===== config.mk =====
export PLATFORM = asap7
export DESIGN_NAME = sync_fifo_flags
export DESIGN_NICKNAME = d
export VERILOG_FILES = /design/src/rtl/sync_fifo_flags.sv
export SDC_FILE = /design/constraint.sdc
export NUM_CORES = 1
export LEC_CHECK = 0
export BUFFER_PORTS_ARGS = -buffer_cell BUFx4_ASAP7_75t_R
export CORE_MARGIN = 1.2
export CORE_UTILIZATION = 40
export CORNER = TC
export DETAILED_ROUTE_END_ITERATION = 6
export GPL_ROUTABILITY_DRIVEN = 0
export SLEW_MARGIN = 20
export SYNTH_ARGS = -nofsm -noshare
export SYNTH_HDL_FRONTEND = slang
export SYNTH_SLANG_ARGS = --single-unit
export TNS_END_PERCENT = 20

===== constraint.sdc =====
# times in ps, capacitances in fF
create_clock -name clk -period 905 [get_ports clk]
set_input_delay 90.5 -clock clk [delete_from_list [all_inputs] [get_ports clk]]
set_output_delay 90.5 -clock clk [all_outputs]
set_load 1 [all_outputs]

===== src/rtl/sync_fifo_flags.sv =====
// Single-clock FIFO with arbitrary depth, programmable almost-full/almost-empty thresholds,
// exact fill level, standard or first-word-fall-through read, and sticky overflow/underflow flags.
module sync_fifo_flags #(
    parameter int BITS          = 32,
    parameter int SIZE          = 16,
    parameter int AFULL_THRESH  = SIZE - 2,
    parameter int AEMPTY_THRESH = 2,
    parameter int FWFT          = 0
) (
    input  logic                      clk,
    input  logic                      rst_n,
    input  logic                      p_write_en,
    input  logic [BITS-1:0]           p_write_data,
    output logic                      p_write_full,
    output logic                      p_write_almost_full,
    input  logic                      p_read_en,
    output logic [BITS-1:0]           p_read_data,
    output logic                      p_read_empty,
    output logic                      p_read_almost_empty,
    output logic [$clog2(SIZE+1)-1:0] p_level,
    output logic                      p_overflow,
    output logic                      p_underflow,
    input  logic                      p_clear_err
);

    localparam int PW = (SIZE > 1) ? $clog2(SIZE) : 1;
    localparam int LW = $clog2(SIZE + 1);

    if (SIZE < 2) begin : g_bad_size
        $fatal(1, "sync_fifo_flags: SIZE must be >= 2");
    end
    if ((AFULL_THRESH < 1) || (AFULL_THRESH > SIZE)) begin : g_bad_afull
        $fatal(1, "sync_fifo_flags: AFULL_THRESH must be in 1..SIZE");
    end
    if ((AEMPTY_THRESH < 0) || (AEMPTY_THRESH > SIZE - 1)) begin : g_bad_aempty
        $fatal(1, "sync_fifo_flags: AEMPTY_THRESH must be in 0..SIZE-1");
    end

    // Explicit wrap so that non-power-of-two depths work.
    function automatic logic [PW-1:0] ptr_inc(input logic [PW-1:0] ptr);
        return (ptr == PW'(SIZE - 1)) ? {PW{1'b0}} : ptr + PW'(1);
    endfunction

    logic [BITS-1:0] r_mem [SIZE];
    logic [PW-1:0]   r_wr_ptr;
    logic [PW-1:0]   r_rd_ptr;
    logic [LW-1:0]   r_level;
    logic            r_full;
    logic            r_almost_full;
    logic            r_empty;
    logic            r_almost_empty;
    logic [BITS-1:0] r_read_data;
    logic            r_overflow;
    logic            r_underflow;

    logic            w_wr_acc;
    logic            w_rd_acc;
    logic [PW-1:0]   w_wr_ptr_nxt;
    logic [PW-1:0]   w_rd_ptr_nxt;
    logic [LW-1:0]   w_level_nxt;
    logic [BITS-1:0] w_head_nxt;
    logic [BITS-1:0] w_read_data_nxt;

    assign w_wr_acc = p_write_en && !r_full;
    assign w_rd_acc = p_read_en && !r_empty;

    // Next pointers, level and read-data value.
    always_comb begin
        w_wr_ptr_nxt    = r_wr_ptr;
        w_rd_ptr_nxt    = r_rd_ptr;
        w_level_nxt     = r_level;
        w_head_nxt      = {BITS{1'b0}};
        w_read_data_nxt = r_read_data;
        if (w_wr_acc) begin
            w_wr_ptr_nxt = ptr_inc(r_wr_ptr);
        end else begin
            w_wr_ptr_nxt = r_wr_ptr;
        end
        if (w_rd_acc) begin
            w_rd_ptr_nxt = ptr_inc(r_rd_ptr);
        end else begin
            w_rd_ptr_nxt = r_rd_ptr;
        end
        case ({w_wr_acc, w_rd_acc})
            2'b10:   w_level_nxt = r_level + LW'(1);
            2'b01:   w_level_nxt = r_level - LW'(1);
            default: w_level_nxt = r_level;
        endcase
        // A write landing on the slot that becomes the head is seen through the write port.
        if (w_wr_acc && (r_wr_ptr == w_rd_ptr_nxt)) begin
            w_head_nxt = p_write_data;
        end else begin
            w_head_nxt = r_mem[w_rd_ptr_nxt];
        end
        if (FWFT != 0) begin
            w_read_data_nxt = (w_level_nxt == {LW{1'b0}}) ? {BITS{1'b0}} : w_head_nxt;
        end else if (w_rd_acc) begin
            w_read_data_nxt = r_mem[r_rd_ptr];
        end else begin
            w_read_data_nxt = r_read_data;
        end
    end

    // Storage array, intentionally not reset.
    always_ff @(posedge clk) begin
        if (w_wr_acc) begin
            r_mem[r_wr_ptr] <= p_write_data;
        end
    end

    // Pointers, level, status flags, read data and sticky errors.
    always_ff @(posedge clk or negedge rst_n) begin
        if (!rst_n) begin
            r_wr_ptr       <= {PW{1'b0}};
            r_rd_ptr       <= {PW{1'b0}};
            r_level        <= {LW{1'b0}};
            r_full         <= 1'b0;
            r_almost_full  <= 1'b0;
            r_empty        <= 1'b1;
            r_almost_empty <= 1'b1;
            r_read_data    <= {BITS{1'b0}};
            r_overflow     <= 1'b0;
            r_underflow    <= 1'b0;
        end else begin
            r_wr_ptr       <= w_wr_ptr_nxt;
            r_rd_ptr       <= w_rd_ptr_nxt;
            r_level        <= w_level_nxt;
            r_full         <= (w_level_nxt == LW'(SIZE));
            r_almost_full  <= (w_level_nxt >= LW'(AFULL_THRESH));
            r_empty        <= (w_level_nxt == {LW{1'b0}});
            r_almost_empty <= (w_level_nxt <= LW'(AEMPTY_THRESH));
            r_read_data    <= w_read_data_nxt;
            r_overflow     <= (p_write_en && r_full) ? 1'b1 : (p_clear_err ? 1'b0 : r_overflow);
            r_underflow    <= (p_read_en && r_empty) ? 1'b1 : (p_clear_err ? 1'b0 : r_underflow);
        end
    end

    assign p_write_full        = r_full;
    assign p_write_almost_full = r_almost_full;
    assign p_read_empty        = r_empty;
    assign p_read_almost_empty = r_almost_empty;
    assign p_level             = r_level;
    assign p_read_data         = r_read_data;
    assign p_overflow          = r_overflow;
    assign p_underflow         = r_underflow;

endmodule

==> out/qor.csv, run 1 <==
stage,metric,value,unit
floorplan,core_area,901,um2
timing,period_minus_slack,499,ps
global_route,grtUsageTotal,0.0898,
synthesis,yosys.area.top_type_share,0.411,
synthesis,ys_types,34,
route,drtIter0Drc,507,
floorplan,die_w,32.5,um
floorplan,rows,111,
worst_setup_path,cp-end-kind,flip-flop,
floorplan,initial_utilization,0.403,
route,drt_pass1_iterations,4,
final_layout,final_layout_size_suffix_gt1_frac,0.184,
power_and_ir_drop,p_per_area,10500,nW/um2
timing,drv_slew,0,
synthesis,syn_avg_cell_area,0.133,um2
synthesis,ys_ff_latch,563,
clock_tree,cts-resized-gates,0,
timing,rsz0062_at_grt,false,
route,avgRoutedWirePerCell,2.73,um
worst_setup_path,path_cells,BUFx10 -> BUFx6f -> OR2x2 -> OAI21x1 -> AO222x2 -> OR4x1 -> OA211x2,
final_layout,layoutNonFillerInstCount,2987,
worst_setup_path,cp_slowest_cell,BUFx6f,
synthesis,post_synth_instance_area,363,um2
clock_tree,cts_hold_buf,0,
global_route,grt_pass1_vias,21206,
power_and_ir_drop,peakVddDrop,0.00418,V
synthesis,synth_top_cell_by_area,DFFHQNx1,
worst_setup_path,cp.arrival,589,ps
synthesis,postSynthCellCount,2733,
place,placed_cell_area,366,um2
timing,worst_pin_slew,235,ps
final_layout,areaGrowthSynthToFinish,5.00,%
clock_tree,postCtsSetupBuffers,0,
place,dp_cells,2926,
worst_setup_path,cp_data_required_time,995,ps
global_route,overflow,0,
power_and_ir_drop,finalPower,3.99,mW
floorplan,dieHeight,32.5,um
clock_tree,cts_buffers,31,
route,routed_wl,8160,um
final_layout,fin_nets,2724,
worst_setup_path,rrSetupSlack,406,ps
global_route,use_m2,0.218,
timing,fin_crit_sh,0.551,
floorplan,pin_count,80,
timing,max_freq,2.00,GHz
timing,setup_violations,0,
timing,relSlewSlack,0.264,
synthesis,synth-main-ff-cell,DFFHQNx1,
timing,skew,13.6,ps
worst_setup_path,critPathCapture,p_read_data[16],
global_route,grt_max_degree,174,
clock_tree,cts_max_path_buffers,3,
clock_tree,cts.clk_slew.worst_paths,19,ps
final_layout,final_core_util,0.423,
worst_setup_path,path_max_fanout,169,
global_route,grt_use_m3,0.190,
clock_tree,cts_tree,done,
worst_setup_path,worstReg2RegStart,r_rd_ptr[1],
clock_tree,cts_sinks,563,
place,place_ws,403,ps
timing,whs,12.4,ps
floorplan,die_area,1060,um2
synthesis,synth-seq-area-share,0.464,
global_route,grt_pass1_wl,12200,um
worst_setup_path,start_kind,flip-flop,
clock_tree,cts_root_buf,BUFx8,
timing,fin_ws,406,ps
route,detailroute.via_count,23563,
clock_tree,clkLatencyLatePin,107,ps
power_and_ir_drop,power_leakage,293,nW
final_layout,stdcell_area,382,um2
worst_setup_path,rr_worst_depth,7,
global_route,globalRoute.busiestLayer,M2,
worst_setup_path,startpoint,r_rd_ptr[1],
final_layout,fill_cells,4262,
worst_hold_path,min_path_type,primary input to async pin,
status,status,"complete, no violations",
route,routed_via_density,7.89,
flow_run,drv_cap,0,
place,io_buffers,79,
timing,hold_viol,0,
global_route,use_m4,0.0132,
route,drc,0,
synthesis,yosysWarnings,1,
place,dpl.hpwl,4340,um
synthesis,synth.area.top_cells,"DFFHQNx1 41%, NOR2x1 13%, AO21x1 12%",
clock_tree,ctsHtreeMaxLevel,1,
worst_setup_path,max_stage_delay,106,ps
final_layout,antenna_cells,0,
route,ant_nets,0,
worst_setup_path,rr_endpoint,p_read_data[16],
worst_setup_path,critPathKind,flip-flop to flip-flop,
timing,finalSetupTns,0,ps
synthesis,async_reset_ff_frac,0.0906,
cells by family (layout without fill, tap and decap cells):
logic type / after synthesis / after routing / share of synthesized area
xor+xnor: 11 / 11 / 0.00485
fa+ha+maj: 2 / 2 / 0.00112
compound gates: 814 / 814 / 0.228
simple gates: 947 / 947 / 0.231
flops: 563 / 563 / 0.464
other cells: 1 / 51 / 0.000120
buf+inv: 395 / 321 / 0.0708
cells in the mapped netlist (9+ instances only):
cell	number
DFFHQNx1	512
OAI21x1	94
AO33x2	33
BUFx3	33
OA211x2	130
OR2x2	94
AO222x2	32
DFFASRHQNx1	51
AND3x1	9
AO21x1	514
AND2x2	21
BUFx2	198
INVx1	151
NOR2x1	522
NAND2x1	229
XNOR2x2	9
OR4x1	64
cell usage in the layout, fill, tap and decap left out, types with 64 or more instances in the layout:
cell | netlist | layout
AO21x1 | 514 | 514
BUFx4 | 0 | 79
DFFHQNx1 | 512 | 512
INVx1 | 151 | 151
NAND2x1 | 229 | 229
NOR2x1 | 522 | 522
OA211x2 | 130 | 130
OAI21x1 | 94 | 94
OR2x2 | 94 | 94
OR4x1 | 64 | 64
where the power goes:
| group | internal [mW] | leakage [nW] | switching [mW] |
|---|---|---|---|
| Sequential | 1.45 | 127 | 0.300 |
| Clock | 0.313 | 21.7 | 0.266 |
| Combinational | 0.890 | 144 | 0.766 |
how the worst min path moves through the flow:
stage                     from          end  slack [ps]  cells after the start
floorplan           p_level[2]   p_level[2]          63                      1
global placement    p_level[2]   p_level[2]          66                      1
detailed placement  p_level[2]   p_level[2]          66                      1
CTS                  p_read_en  p_underflow           9                      2
global route         p_read_en  p_underflow           8                      2
finish                   rst_n   p_level[3]          12                      1
per-layer routing:
layer | wire length, um | vias up
M5 | 145 | 0
M6 | 0 | 0
M1 | - | 8968
M7 | 0 | -
M4 | 586 | 120
M3 | 4010 | 1128
M2 | 3420 | 13347
critical path, delay by kind of cell (launching register included):
family / cells / cell delay (ps)
buffers and inverters: 2 / 187
AO/OA/AOI/OAI: 3 / 94
flip-flops: 1 / 92
AND/OR/NAND/NOR: 2 / 89
state kept, by name, indices dropped and copies added, names as in the netlist:
register / count
p_level: 5
p_read_almost_empty: 1
p_write_almost_full: 1
p_read_empty: 1
r_wr_ptr: 4
p_read_data: 32
p_write_full: 1
p_underflow: 1
r_mem: 512
p_overflow: 1
r_rd_ptr: 4
layout make-up:
class                      count  area (um2)  share of cell area
timing repair buffer         111        12.5              0.0327
tap                          278        8.11              0.0212
inverter                     153        6.85              0.0180
sequential                   563         169               0.442
clock buffer                  45        13.0              0.0342
clock inverter                12        1.24             0.00325
multi-input combinational   1774         169               0.443
tie                           51        2.23             0.00585
(Power assumes the default switching activity.)
==> inputs of run 2 (changes only) <==
==> constraint.sdc (replaced) <==
# times in ps, capacitances in fF
create_clock -name clk -period 470 [get_ports clk]
set_input_delay 47 -clock clk [delete_from_list [all_inputs] [get_ports clk]]
set_output_delay 47 -clock clk [all_outputs]
set_load 1 [all_outputs]
==> out/qor.csv, run 2 (synthesized netlist as in run 1, its figures left out) <==
stage,metric,value,unit,change
floorplan,pin_count,80,,unchanged
worst_setup_path,path_max_fanout,74,,-56%
power_and_ir_drop,peakVddDrop,0.00679,V,+63%
floorplan,rows,111,,unchanged
global_route,grt_max_degree,75,,-57%
power_and_ir_drop,p_per_area,19600,nW/um2,+88%
worst_setup_path,critPathKind,flip-flop to flip-flop,,
timing,relSlewSlack,0.429,,+0.164
clock_tree,ctsHtreeMaxLevel,1,,unchanged
route,ant_nets,0,,unchanged
timing,max_freq,2.41,GHz,+20%
power_and_ir_drop,p_sw,2.56,mW,+92%
worst_setup_path,rr_worst_depth,6,,-1
final_layout,layout_common_cells,"522 x NOR2x1, 514 x AO21x1, 512 x DFFHQNx1, 229 x NAND2x1, 152 x INVx1",,
timing,rsz0062_at_grt,false,,
final_layout,final_layout_size_suffix_gt1_frac,0.215,,+0.0312
worst_setup_path,worstReg2RegStart,r_rd_ptr[1],,
clock_tree,cts_sinks,563,,unchanged
timing,fin_crit_sh,0.884,,+0.333
worst_setup_path,start_kind,flip-flop,,
route,drt_pass1_iterations,4,,unchanged
route,detailroute.via_count,24005,,+1.9%
route,routed_via_density,7.75,,-1.7%
route,drtIter0Drc,534,,+5.3%
timing,skew,12.7,ps,-0.894 ps
clock_tree,cts_max_path_buffers,3,,unchanged
floorplan,initial_utilization,0.403,,unchanged
timing,setup_violations,0,,unchanged
worst_setup_path,startpoint,r_rd_ptr[1],,
final_layout,final_common_cell,NOR2x1,,
clock_tree,cts.clk_slew.worst_paths,19,ps,about the same
status,status,"complete, no violations",,
floorplan,die_w,32.5,um,unchanged
final_layout,regMostFlops,r_mem,,
power_and_ir_drop,pwr-share-comb,0.420,,+0.005
global_route,grtUsageTotal,0.0893,,-0.000478
route,drc,0,,unchanged
global_route,grt_pass1_vias,21370,,+0.77%
route,routed_wl,8160,um,about the same
place,io_buffers,79,,unchanged
worst_setup_path,cp_data_required_time,562,ps,-433 ps
clock_tree,cts_root_buf,BUFx8,,
final_layout,fin_nets,2833,,+4.0%
worst_setup_path,cp-end-kind,flip-flop,,
final_layout,areaGrowthSynthToFinish,7.21,%,
route,m4_length,607,um,+3.6%
clock_tree,cts_tree,done,,
timing,finalSetupTns,0,ps,unchanged
timing,period_minus_slack,415,ps,-83.3 ps
floorplan,core_area,901,um2,unchanged
floorplan,dieHeight,32.5,um,unchanged
final_layout,largest_register_ffs,512,,unchanged
route,avgRoutedWirePerCell,2.64,um,-3.5%
route,wl_m2,3510,um,+2.4%
floorplan,die_area,1060,um2,unchanged
flow_run,drv_cap,0,,unchanged
power_and_ir_drop,intPower,5.08,mW,+91%
worst_hold_path,holdCritStartpoint,p_write_data[11],,
timing,hold_viol,0,,unchanged
timing,whs,5.35,ps,-7.07 ps
clock_tree,cts_buffers,31,,unchanged
final_layout,antenna_cells,0,,unchanged
power_and_ir_drop,finalPower,7.65,mW,+92%
worst_hold_path,min_path_type,primary input to flip-flop,,
timing,drv_slew,0,,unchanged
worst_setup_path,cp.arrival,507,ps,-81 ps
power_and_ir_drop,power_leakage,302,nW,+3.1%
route,top_layer,M5,,
power_and_ir_drop,seqPwrFrac,0.442,,+0.002
power_and_ir_drop,pwr-share-clk,0.138,,-0.007
worst_hold_path,hold_path_depth,3,,
timing,worst_pin_slew,183,ps,-52.6 ps
power_and_ir_drop,netSwitchingFraction,0.335,,+0.00126
clock_tree,clkLatencyLatePin,106,ps,about the same
global_route,grt_pass1_wl,12200,um,about the same
final_layout,fill_cells,4262,,unchanged
place,dpl.hpwl,4600,um,+6.0%
route,wl_m3,3910,um,-2.3%
global_route,overflow,0,,unchanged
run 2: cell count changes in the layout (fill, tap and decap cells not counted), moves of 2 or more:
cell	change
BUFx2	+93
BUFx6f	+18
INVx3	-9
BUFx24	-5
BUFx3	+5
BUFx4f	+3
BUFx10	+2
run 2: final timing paths:
kind / slack, ps / end
worst max-delay path: 55 / p_read_data[30]
worst min-delay path: 5 / r_mem[8][11]
max in group asynchronous: 374 / r_rd_ptr[1]
worst min register to register: 65 / p_level[2]
min in group asynchronous: 16 / p_level[3]
worst max register to register: 55 / p_read_data[30]
run 2: power by group through the flow:
stage                     clock, mW  combinational, mW  sequential [mW]
after floorplan                   0               2.86             3.37
after global placement            0               3.15             3.43
after detailed placement          0               3.18             3.43
after CTS                      1.07               3.21             3.38
after global routing           1.11               3.38             3.42
final                          1.06               3.21             3.38
run 2: through the flow:
step	area, um2	setup WS [ps]	cells	utilization
4_1_cts	389	88.3	3093	0.431
5_1_grt	390	62.3	3096	0.432
3_3_place_gp	370	101	2953	0.410
3_5_place_dp	370	94.6	2953	0.410
2_1_floorplan	366	84.4	2783	-
6_report	390	54.5	3096	0.432
run 2: timing repair:
item | in CTS | in global routing
setup buffers | 0 | 0
gates resized for setup | 0 | 0
hold endpoints to repair | 565 | 1
hold buffers | 83 | 1
run 2: area by class of cell:
class	instances	area (um2)	area share
clock inverter	4	0.729	0.00187
multi-input combinational	1774	169	0.434
timing repair buffer	220	21.6	0.0553
sequential	563	169	0.433
inverter	153	6.85	0.0176
clock buffer	53	12.5	0.0321
tie	51	2.23	0.00573
tap	278	8.11	0.0208
run 2: routing by layer:
layer	vias up	global-route usage
M4	116	0.0140
M3	1130	0.183
M1	9186	-
M6	0	0
M2	13573	0.223
M7	-	0
M5	0	0.0118
run 2: critical path: stages, from the launching register on:
cell and delay [ps]:
DFFASRHQNx1 113, BUFx10 54, OR2x2 51, OAI21x1 11
AO222x2 44, OR4x1 36, OA211x2 38
